`src/rtl/uart_pkg.sv`:
```
// Shared UART definitions: the FIFO entry layout and the default receive FIFO depth.
package uart_pkg;

    localparam int unsigned UART_FIFO_DEPTH = 8;
    localparam int unsigned UART_MAX_WIDTH  = 16;

    // Entries are sized for the widest supported character; narrower FIFOs leave the top bits constant.
    typedef struct packed {
        logic                      err;
        logic [UART_MAX_WIDTH-1:0] data;
    } uart_entry_t;

    function automatic uart_entry_t make_entry(input logic err, input logic [UART_MAX_WIDTH-1:0] data);
        uart_entry_t e;
        e.err  = err;
        e.data = data;
        return e;
    endfunction

endpackage

```
`src/rtl/uart_rx_fifo.sv`:
```
// Receive FIFO behind a UART receiver: show-ahead head, sticky overrun, watermark and idle timeout.
module uart_rx_fifo
    import uart_pkg::*;
#(
    parameter int unsigned Depth = UART_FIFO_DEPTH,
    parameter int unsigned Width = 8
) (
    input  logic                     clk,
    input  logic                     reset,
    input  logic [Width-1:0]         rxData,
    input  logic                     rxDone,
    input  logic                     rxErr,
    input  logic                     pop,
    input  logic                     flush,
    input  logic                     clearOverrun,
    input  logic [$clog2(Depth):0]   threshold,
    input  logic [15:0]              timeoutCycles,
    output logic [Width-1:0]         data,
    output logic                     dataErr,
    output logic                     valid,
    output logic [$clog2(Depth):0]   count,
    output logic                     full,
    output logic                     overrun,
    output logic                     aboveThreshold,
    output logic                     timeout
);

    localparam int unsigned PW = $clog2(Depth);
    localparam int unsigned CW = PW + 1;

    uart_entry_t   mem_q [Depth];
    logic [PW-1:0] head_q, head_d;
    logic [PW-1:0] tail_q, tail_d;
    logic [CW-1:0] count_q, count_d;
    logic          overrun_q, overrun_d;
    logic          timeout_q, timeout_d;
    logic [15:0]   idle_q, idle_d;

    logic          do_push;
    logic          do_pop;
    logic          drop;
    logic [CW-1:0] thr_eff;
    uart_entry_t   head_entry;

    always_comb begin
        valid   = count_q != '0;
        full    = count_q == CW'(Depth);
        do_pop  = pop & valid & ~flush;
        // A pop frees the slot in the same cycle, so a full FIFO still accepts the byte.
        do_push = rxDone & (~full | pop) & ~flush;
        drop    = rxDone & full & ~pop & ~flush;

        head_d  = head_q;
        tail_d  = tail_q;
        count_d = count_q;
        if (flush) begin
            head_d  = '0;
            tail_d  = '0;
            count_d = '0;
        end else begin
            if (do_pop) begin
                head_d = head_q + PW'(1);
            end
            if (do_push) begin
                tail_d = tail_q + PW'(1);
            end
            case ({do_push, do_pop})
                2'b10:   count_d = count_q + CW'(1);
                2'b01:   count_d = count_q - CW'(1);
                default: count_d = count_q;
            endcase
        end

        overrun_d = drop | (overrun_q & ~clearOverrun);

        if (rxDone || pop || flush || !valid) begin
            idle_d = '0;
        end else if (idle_q == 16'hFFFF) begin
            idle_d = idle_q;
        end else begin
            idle_d = idle_q + 16'd1;
        end

        // Compare against the next idle value so timeout rises on the edge the counter reaches the limit.
        if (pop || flush) begin
            timeout_d = 1'b0;
        end else if (timeoutCycles != '0 && valid && idle_d == timeoutCycles) begin
            timeout_d = 1'b1;
        end else begin
            timeout_d = timeout_q;
        end
    end

    always_ff @(posedge clk) begin
        if (reset) begin
            head_q    <= '0;
            tail_q    <= '0;
            count_q   <= '0;
            overrun_q <= 1'b0;
            timeout_q <= 1'b0;
            idle_q    <= '0;
        end else begin
            head_q    <= head_d;
            tail_q    <= tail_d;
            count_q   <= count_d;
            overrun_q <= overrun_d;
            timeout_q <= timeout_d;
            idle_q    <= idle_d;
        end
    end

    always_ff @(posedge clk) begin
        if (!reset && do_push) begin
            mem_q[tail_q] <= make_entry(rxErr, UART_MAX_WIDTH'(rxData));
        end
    end

    always_comb begin
        head_entry     = mem_q[head_q];
        thr_eff        = (threshold == '0) ? CW'(1) : threshold;
        data           = valid ? Width'(head_entry.data) : '0;
        dataErr        = valid & head_entry.err;
        count          = count_q;
        overrun        = overrun_q;
        timeout        = timeout_q;
        aboveThreshold = count_q >= thr_eff;
    end

endmodule

```
`config.mk`:
```
export PLATFORM = ihp-sg13g2
export DESIGN_NAME = uart_rx_fifo
export DESIGN_NICKNAME = d
export VERILOG_FILES = /design/src/rtl/uart_pkg.sv /design/src/rtl/uart_rx_fifo.sv
export SDC_FILE = /design/constraint.sdc
export NUM_CORES = 1
export LEC_CHECK = 0
export BUFFER_PORTS_ARGS = -buffer_cell sg13g2_buf_1
export CAP_MARGIN = 20
export CORE_ASPECT_RATIO = 1.1
export CORE_MARGIN = 20
export CORE_UTILIZATION = 43
export CTS_CLUSTER_SIZE = 5
export DETAILED_ROUTE_END_ITERATION = 10
export PLACE_DENSITY = 0.6
export REMOVE_ABC_BUFFERS = 1
export SYNTH_ARGS = -nofsm -noshare
export SYNTH_HDL_FRONTEND = slang
export SYNTH_SLANG_ARGS = --single-unit
export TNS_END_PERCENT = 20
```
`constraint.sdc`:
```
create_clock -name clk -period 2.3 [get_ports clk]
set_clock_uncertainty 0.15 [all_clocks]
set_input_delay 0.23 -clock clk [delete_from_list [all_inputs] [get_ports clk]]
set_output_delay 0.23 -clock clk [all_outputs]
set_load 0.05 [all_outputs]
```
==> flow_summary.toml, run 1 <==
[run_status]
status = "finished, violations left"
failed_checks = "fanout limit"

[synth]
synthFlopType = "dfrbpq_1"
yosysWarningCount = 1
yosysSeqAreaShare_pct = 49.5
synth_top_cells_by_count = "dfrbpq_1, mux2_1, nor2_1, buf_1, a21oi_1"
avgSynthCellArea_um2 = 19.7
synth_cell_types = 33
syn_inst = 516
synth_most_common_cell = "dfrbpq_1"
synth-seq-cells = 103
yosys-top-cells-area = "dfrbpq_1, mux2_1, mux4_1, a21oi_1, nor2_1"
synth_area_mm2 = 0.0102
synth_top_area_cell = "dfrbpq_1"
synth_top_area_share_pct = 49.5

[setup_path]
cp-start-kind = "flip-flop"
crit_path_end_kind = "flip-flop"
cp_max_fo = 8
cp_cell_sequence = "nand4_1 > nor4_1 > xnor2_1 > a221oi_1 > nand4_1 > nor4_1 > a21o_1"
required_ns = 2.33
crit_type = "reg2reg"
worstPathArrival_ns = 2.04
critical_path.max_stage_delay_ns = 0.34
cpMaxStageDelayCell = "nand4_1"
rr_worst_depth = 7

[cts]
clk_pin_slew_ns = 0.03
htreeDepth = 4
clockBufferDepth = 2
cts_tree = "done"
cts-root-buf = "buf_8"
post-cts-setup-buffers = 0
insertion_delay_ns = 0.30
cts.sinks = 103
cts_made_buffers = 17

[floorplanning]
num_rows = 41
io_pins = 53
start_util_pct = 44.9
die_h_um = 201
die_area_mm2 = 0.0376
n_tap_cell = 0
fp.dieW_um = 187
core_area_mm2 = 0.0227

[sta]
hold_ws_ns = 0.0770
finalSetupTns_ns = 0
max_slew_margin_pct = 86.0
hold_viol = 0
final.period_utilization_pct = 87.4
rsz0062_at_grt = "no"
drv_slew = 0
layout_setup_ws_ns = 0.291
worst_slew_pin_slew_ns = 0.351
setup_viol = 0
drv_fanout = 1
fin_crit_ns = 2.01
timing.fmax_mhz = 498

[finish]
multi_input_area_mm2 = 0.00457
diodes = 0
final_nets = 709
syn_to_final_growth_pct = 16.9
layout-drive-gt1-share_pct = 3.96
regArea_mm2 = 0.00505
fin_util_pct = 52.5
fill_cells = 1240

[min_path]
hold_depth = 2
min-delay-path-class = "in2reg"

[drt]
wl_metal4_um = 568
routed_via_density = 5.90
drt-metal2-wl_mm = 10.0
route.detailed.drc = 0
totalWireLength_mm = 18.7
via_count = 4015
wl_per_cell_um = 27.5
ant_nets = 0
firstDrtPassIters = 4
drt-initial-drc-count = 186
wl_metal3_mm = 8.09

[power]
ir_worst_vdd_mv = 4.81
cellPowerDensity_mw_per_mm2 = 365
p_leak_uw = 0.735
power_uw = 4350

[global_routing]
grt_start_max_net_pins = 17
antenna_found_initial = 0
grt_overflow_total = 0
grt_pass1_vias = 4347
grt_usage_pct = 7.08
grt_pass1_wl_mm = 29.6

[place]
hpwlAfterDp_mm = 14.5
io_buffers = 52
dp_worst_setup_slack_ns = 0.301
place_congestion = 0.559

[job]
maxCapViolCount = 0
==> sequential cells by signal, summed over array words and instances (netlist names), named ones only <==
name / flops
count: 4
head_q: 3
idle_q: 16
mem_q: 72
overrun: 1
tail_q: 3
timeout: 1
==> final timing paths <==
kind / startpoint / to / slack (ns)
setup / recovery: idle_q[1]$_SDFF_PP0_ / timeout$_SDFFE_PP0P_ / 0.29
setup reg to reg: idle_q[1]$_SDFF_PP0_ / timeout$_SDFFE_PP0P_ / 0.29
hold reg to reg: mem_q[3][7]$_DFFE_PP_ / mem_q[3][7]$_DFFE_PP_ / 0.17
hold / removal: rxData[6] / mem_q[4][6]$_DFFE_PP_ / 0.08
==> critical path, delay by kind of cell, from the launching register on <==
kind	cells	cell delay [ns]
compound gates	2	0.33
flops	1	0.27
simple gates	4	0.98
xor+xnor	1	0.16
==> through the flow <==
step | cell area, um^2 | cells
final | 11900 | 681
after floorplan | 10500 | 571
after global routing | 11900 | 681
after CTS | 11900 | 681
after global placement | 11100 | 653
after detailed placement | 11100 | 653
==> power by group <==
part           internal, uW  switching (uW)  total [uW]
clock                  1050             534        1590
sequential             2520            28.5        2550
combinational           101             110         210
total                  3680             672        4350
==> metal layers <==
metal	track usage [%]	part of all wire, %	vias up
Metal5	0	0	-
Metal4	0.216	3.0	0
Metal3	10.9	43	75
Metal2	18.1	54	1782
Metal1	-	-	2158
==> cells by family after synthesis <==
logic type      after synthesis  share of synthesized area [%]
xor+xnor                     19                           2.71
flops                       103                           49.5
mux                          94                           20.3
other cells                   1                         0.0712
simple gates                166                           15.0
buf+inv                      66                           5.52
compound gates               67                           6.87
==> area by class of cell <==
type / instances / share of cell area [%]
clock buffers: 17 / 6.29
clock inverters: 9 / 0.411
inverters: 19 / 0.868
multi-input cells: 346 / 38.4
flip-flops and latches: 103 / 42.4
tie cells: 103 / 6.27
repair buffers: 84 / 5.42
==> timing repair <==
action | in CTS | in global routing
resized for setup | 0 | 0
hold endpoints to repair | 1 | 0
hold buffers | 2 | 0
==> cells in the final DEF (no fill, tap or decap), types with 3 or more instances in the layout <==
cell / netlist / routed
and3_1: 6 / 6
a21o_1: 9 / 9
xnor2_1: 11 / 11
a22oi_1: 3 / 3
nand4_1: 8 / 8
nor2b_1: 12 / 12
a21oi_1: 28 / 28
mux2_1: 76 / 76
nand3_1: 11 / 11
nor2_1: 33 / 33
buf_1: 30 / 75
a221oi_1: 10 / 10
buf_2: 10 / 6
o21ai_1: 17 / 17
nor4_1: 11 / 11
nand2_1: 26 / 26
or3_1: 3 / 3
xor2_1: 8 / 8
nand2b_1: 18 / 18
tiehi: 1 / 103
mux4_1: 18 / 18
and4_1: 4 / 4
or2_1: 8 / 8
and2_1: 6 / 6
dfrbpq_1: 103 / 103
or4_1: 3 / 3
inv_1: 19 / 28
nor3_1: 14 / 14
buf_16: 1 / 16
Note: power is estimated with default switching activity, not from simulation.
==> inputs of run 2 (changes only) <==
- CTS_BUF_LIST: default -> sg13g2_buf_16
==> run 2 against run 1 <==
Non-clock buffer count shrank 2; sequential share of layout area barely moved; fmax is 0.50% lower; the flow still finishes with violations (fanout limit); via count increased by 0.20%; critical endpoint unchanged; largest cell class unchanged; final cell count down 0.29%; sequential power about the same; highest routed layer is now Metal5; cell area about the same.
==> flow_summary.toml, run 2 (synthesis results as in run 1) <==
[finish]
fill_cells = 1241
final_nets = 707
fin_util_pct = 52.5
regMostFlops = "mem_q"
mostFrequentLayoutCells = "dfrbpq_1, tiehi, mux2_1"
largest_reg_flops = 72
diodes = 0
layout-drive-gt1-share_pct = 3.98
syn_to_final_growth_pct = 16.8

[drt]
wl_metal3_mm = 8.08
drt-metal2-wl_mm = 10.1
firstDrtPassIters = 4
wl_metal4_um = 492
routed_via_density = 5.92
via_count = 4023
drt-initial-drc-count = 203
route.detailed.drc = 0
wl_per_cell_um = 27.5
totalWireLength_mm = 18.7
ant_nets = 0

[sta]
drv_fanout = 1
final.period_utilization_pct = 87.8
max_slew_margin_pct = 86.1
hold_viol = 0
rsz0062_at_grt = "no"
timing.fmax_mhz = 495
setup_viol = 0
worst_slew_pin_slew_ns = 0.349
fin_crit_ns = 2.02
drv_slew = 0

[cts]
ctsHoldBuffers = 0
clockBufferDepth = 2
cts.sinks = 103
cts-root-buf = "buf_16"
cts_made_buffers = 17
post-cts-setup-buffers = 0
ctsResizeCount = 0
clk_pin_slew_ns = 0.03
htreeDepth = 4
insertion_delay_ns = 0.22
cts_tree = "done"

[power]
power_uw = 4370
cellPowerDensity_mw_per_mm2 = 368
p_leak_uw = 0.736
ir_worst_vdd_mv = 4.89

[run_status]
status = "finished, violations left"
failed_checks = "fanout limit"

[floorplanning]
die_h_um = 201
fp.dieW_um = 187
io_pins = 53
num_rows = 41
n_tap_cell = 0
core_area_mm2 = 0.0227
start_util_pct = 44.9
die_area_mm2 = 0.0376

[setup_path]
required_ns = 2.24
cp_max_fo = 8
crit_path_end_kind = "flip-flop"
crit_type = "reg2reg"
worstPathArrival_ns = 1.96
rr_worst_depth = 7
cp-start-kind = "flip-flop"

[min_path]
min-delay-path-class = "in2reg"
hold_depth = 3

[place]
place_congestion = 0.559
io_buffers = 52
hpwlAfterDp_mm = 14.5

[global_routing]
antenna_found_initial = 0
grt_pass1_vias = 4332
grt_usage_pct = 7.07
grt_start_max_net_pins = 17
grt_pass1_wl_mm = 29.6
grt_overflow_total = 0

[job]
maxCapViolCount = 0
## run 2: area by class of cell
cell class                      instances  area (um^2)  area share (%)
Clock buffer                           17          771            6.48
Clock inverter                          9         49.0           0.412
Inverter                               19          103           0.869
Multi-Input combinational cell        346         4570            38.4
Sequential cell                       103         5050            42.4
Tie cell                              103          748            6.28
Timing Repair Buffer                   82          613            5.15
## run 2: per-stage QoR
step	cell area [um^2]	setup slack, ns	setup TNS (ns)	instances	hold WS, ns
3_3_place_gp	11100	0.377	0	653	0.141
2_1_floorplan	10500	-0.0574	-0.0574	571	0.133
4_1_cts	11900	0.278	0	679	0.0383
5_1_grt	11900	0.0837	0	679	0.0379
3_5_place_dp	11100	0.301	0	653	0.152
6_report	11900	0.281	0	679	0.0598
## run 2: critical path: stages (launching register included)
cell and delay [ns]:
dfrbpq_1 0.27, nand4_1 0.34, nor4_1 0.33, xnor2_1 0.16, a221oi_1 0.18, nand4_1 0.14
nor4_1 0.18, a21o_1 0.15
## run 2: report_power, final
part	total (uW)	switching, uW	internal (uW)
registers	2550	28.2	2530
logic	209	109	99.7
clock network	1610	533	1080
## run 2: layer usage
metal   up-vias  share of wire (%)  GRT usage, %
Metal1     2153                  -             -
Metal2     1787                 54          18.2
Metal3       79                 43          10.7
Metal4        4                2.6         0.216
Metal5        -              0.075             0
## run 2: worst paths after layout
path | from | endpoint | slack, ns
worst max-delay path | idle_q[1]$_SDFF_PP0_ | timeout$_SDFFE_PP0P_ | 0.28
worst min-delay path | clearOverrun | overrun$_SDFF_PP0_ | 0.06
worst min register to register | overrun$_SDFF_PP0_ | overrun$_SDFF_PP0_ | 0.16
worst max register to register | idle_q[1]$_SDFF_PP0_ | timeout$_SDFFE_PP0P_ | 0.28
==> inputs of run 3 (changes only) <==
- SETUP_SLACK_MARGIN: default -> 0.1
- clock period: 2.3 -> 2.4 ns (I/O delays scaled with it)
==> run 3 against run 2 <==
The flow still finishes with violations (fanout limit); worst setup slack better by 0.088 ns; combinational power down 3%; worst hold slack improved by 0.021 ns; largest power group unchanged; global-route usage is 0.38 points lower.
==> flow_summary.toml, run 3 (synthesis results as in run 1) <==
[drt]
wl_per_cell_um = 26.5
firstDrtPassIters = 4
via_count = 4047
totalWireLength_mm = 17.9
drt-initial-drc-count = 179
ant_nets = 0
route.detailed.drc = 0
routed_via_density = 5.99

[cts]
ctsResizeCount = 0
clockBufferDepth = 2
ctsHoldBuffers = 0
clk_pin_slew_ns = 0.03
cts_tree = "done"
htreeDepth = 4
post-cts-setup-buffers = 0
cts.sinks = 103
cts-root-buf = "buf_16"
insertion_delay_ns = 0.22
cts_made_buffers = 17

[sta]
finalSetupTns_ns = 0
rsz0062_at_grt = "no"
drv_fanout = 1
setup_viol = 0
hold_viol = 0
fin_crit_ns = 2.03
worst_slew_pin_slew_ns = 0.399
timing.fmax_mhz = 492
max_slew_margin_pct = 84.1
final.period_utilization_pct = 84.6
drv_slew = 0

[job]
maxCapViolCount = 0

[setup_path]
r2r_start = "idle_q[6]$_SDFF_PP0_"
timing.rr.end = "timeout$_SDFFE_PP0P_"
critical_path_buf_inv_count = 2
rr_worst_depth = 9
cp_max_fo = 6
required_ns = 2.34
crit_start = "idle_q[6]$_SDFF_PP0_"
cpMaxStageDelayCell = "nor4_2"
cp_cell_sequence = "nand4_1 > buf_1 > nor4_2 > buf_1 > a21o_1 > xnor2_1 > a221oi_1 > nor4_1 > a21o_1"
cp_top_family = "simple AND/OR/NAND/NOR gates"
critical_path.max_stage_delay_ns = 0.35
cp-start-kind = "flip-flop"
r2r_setup_slack_ns = 0.37
crit_type = "reg2reg"
worstPathArrival_ns = 1.97
crit_path_end_kind = "flip-flop"

[floorplanning]
die_area_mm2 = 0.0376
start_util_pct = 44.9
die_h_um = 201
fp.dieW_um = 187
io_pins = 53
n_tap_cell = 0
core_area_mm2 = 0.0227
num_rows = 41

[global_routing]
grt_overflow_total = 0
grt_pass1_vias = 4307
grt_start_max_net_pins = 17
antenna_found_initial = 0
grt_pass1_wl_mm = 28.4
grt_usage_pct = 6.69

[run_status]
failed_checks = "fanout limit"
status = "finished, violations left"

[finish]
layout-drive-gt1-share_pct = 3.25
largest_reg_flops = 72
fill_cells = 1254
final_nets = 704
fin_area_mm2 = 0.0119
mostFrequentLayoutCells = "dfrbpq_1, tiehi, buf_1"
diodes = 0
regMostFlops = "mem_q"
syn_to_final_growth_pct = 16.5

[place]
place_congestion = 0.558
dpl-instance-area_mm2 = 0.0110
hpwlAfterDp_mm = 13.9
io_buffers = 52

[min_path]
hold_depth = 3
min-delay-path-class = "in2reg"
min_to = "overrun$_SDFF_PP0_"
hp-start = "clearOverrun"

[power]
p_leak_uw = 0.735
ir_worst_vdd_mv = 9.36
cellPowerDensity_mw_per_mm2 = 352
==> run 3: how the worst max path moves through the flow <==
| stage | end | slack [ns] | cells after the start |
|---|---|---|---|
| 2_1_floorplan | timeout$_SDFFE_PP0P_ | 0.04 | 8 |
| 3_3_place_gp | timeout$_SDFFE_PP0P_ | 0.44 | 9 |
| 3_5_place_dp | timeout$_SDFFE_PP0P_ | 0.39 | 9 |
| 4_1_cts | timeout$_SDFFE_PP0P_ | 0.38 | 9 |
| 5_1_grt | timeout$_SDFFE_PP0P_ | 0.17 | 9 |
| 6_report | timeout$_SDFFE_PP0P_ | 0.37 | 9 |
==> run 3: layout make-up <==
type | count | area (um^2) | share of cell area, %
repair buffers | 79 | 577 | 4.86
multi-input cells | 346 | 4570 | 38.5
inverters | 19 | 103 | 0.872
clock inverters | 9 | 49.0 | 0.413
clock buffers | 17 | 771 | 6.50
flip-flops and latches | 103 | 5050 | 42.5
tie cells | 103 | 748 | 6.30
==> run 3: metrics by stage <==
| stage | std cells | hold WS (ns) | util (%) | setup slack, ns | power, uW |
|---|---|---|---|---|---|
| floorplan | 571 | 0.143 | - | 0.0426 | 2600 |
| global placement | 650 | 0.143 | 48.7 | 0.443 | 2660 |
| detailed placement | 650 | 0.147 | 48.7 | 0.395 | 2660 |
| CTS | 676 | 0.0592 | 52.3 | 0.376 | 4210 |
| global route | 676 | 0.0613 | 52.3 | 0.173 | 4290 |
| finish | 676 | 0.0809 | 52.3 | 0.369 | 4180 |
==> run 3: routing by layer <==
metal   GRT usage [%]  part of all wire [%]  routed length [um]  up-vias
Metal1              -                     -                   -     2135
Metal2           16.3                    51                9220     1847
Metal3           11.1                    46                8320       65
Metal4              0                   2.2                 399        0
Metal5              0                     0                   0        -
==> run 3: power breakdown <==
group | switching (uW) | internal, uW
clock | 498 | 1030
sequential | 24.7 | 2420
combinational | 107 | 94.9
==> run 3: worst register-to-register path, stage by stage, from the launching register on <==
cell      delay, ns
dfrbpq_1       0.23
nand4_1        0.14
buf_1          0.15
nor4_2         0.35
buf_1          0.18
a21o_1         0.11
xnor2_1        0.09
a221oi_1       0.13
nor4_1         0.21
a21o_1         0.15
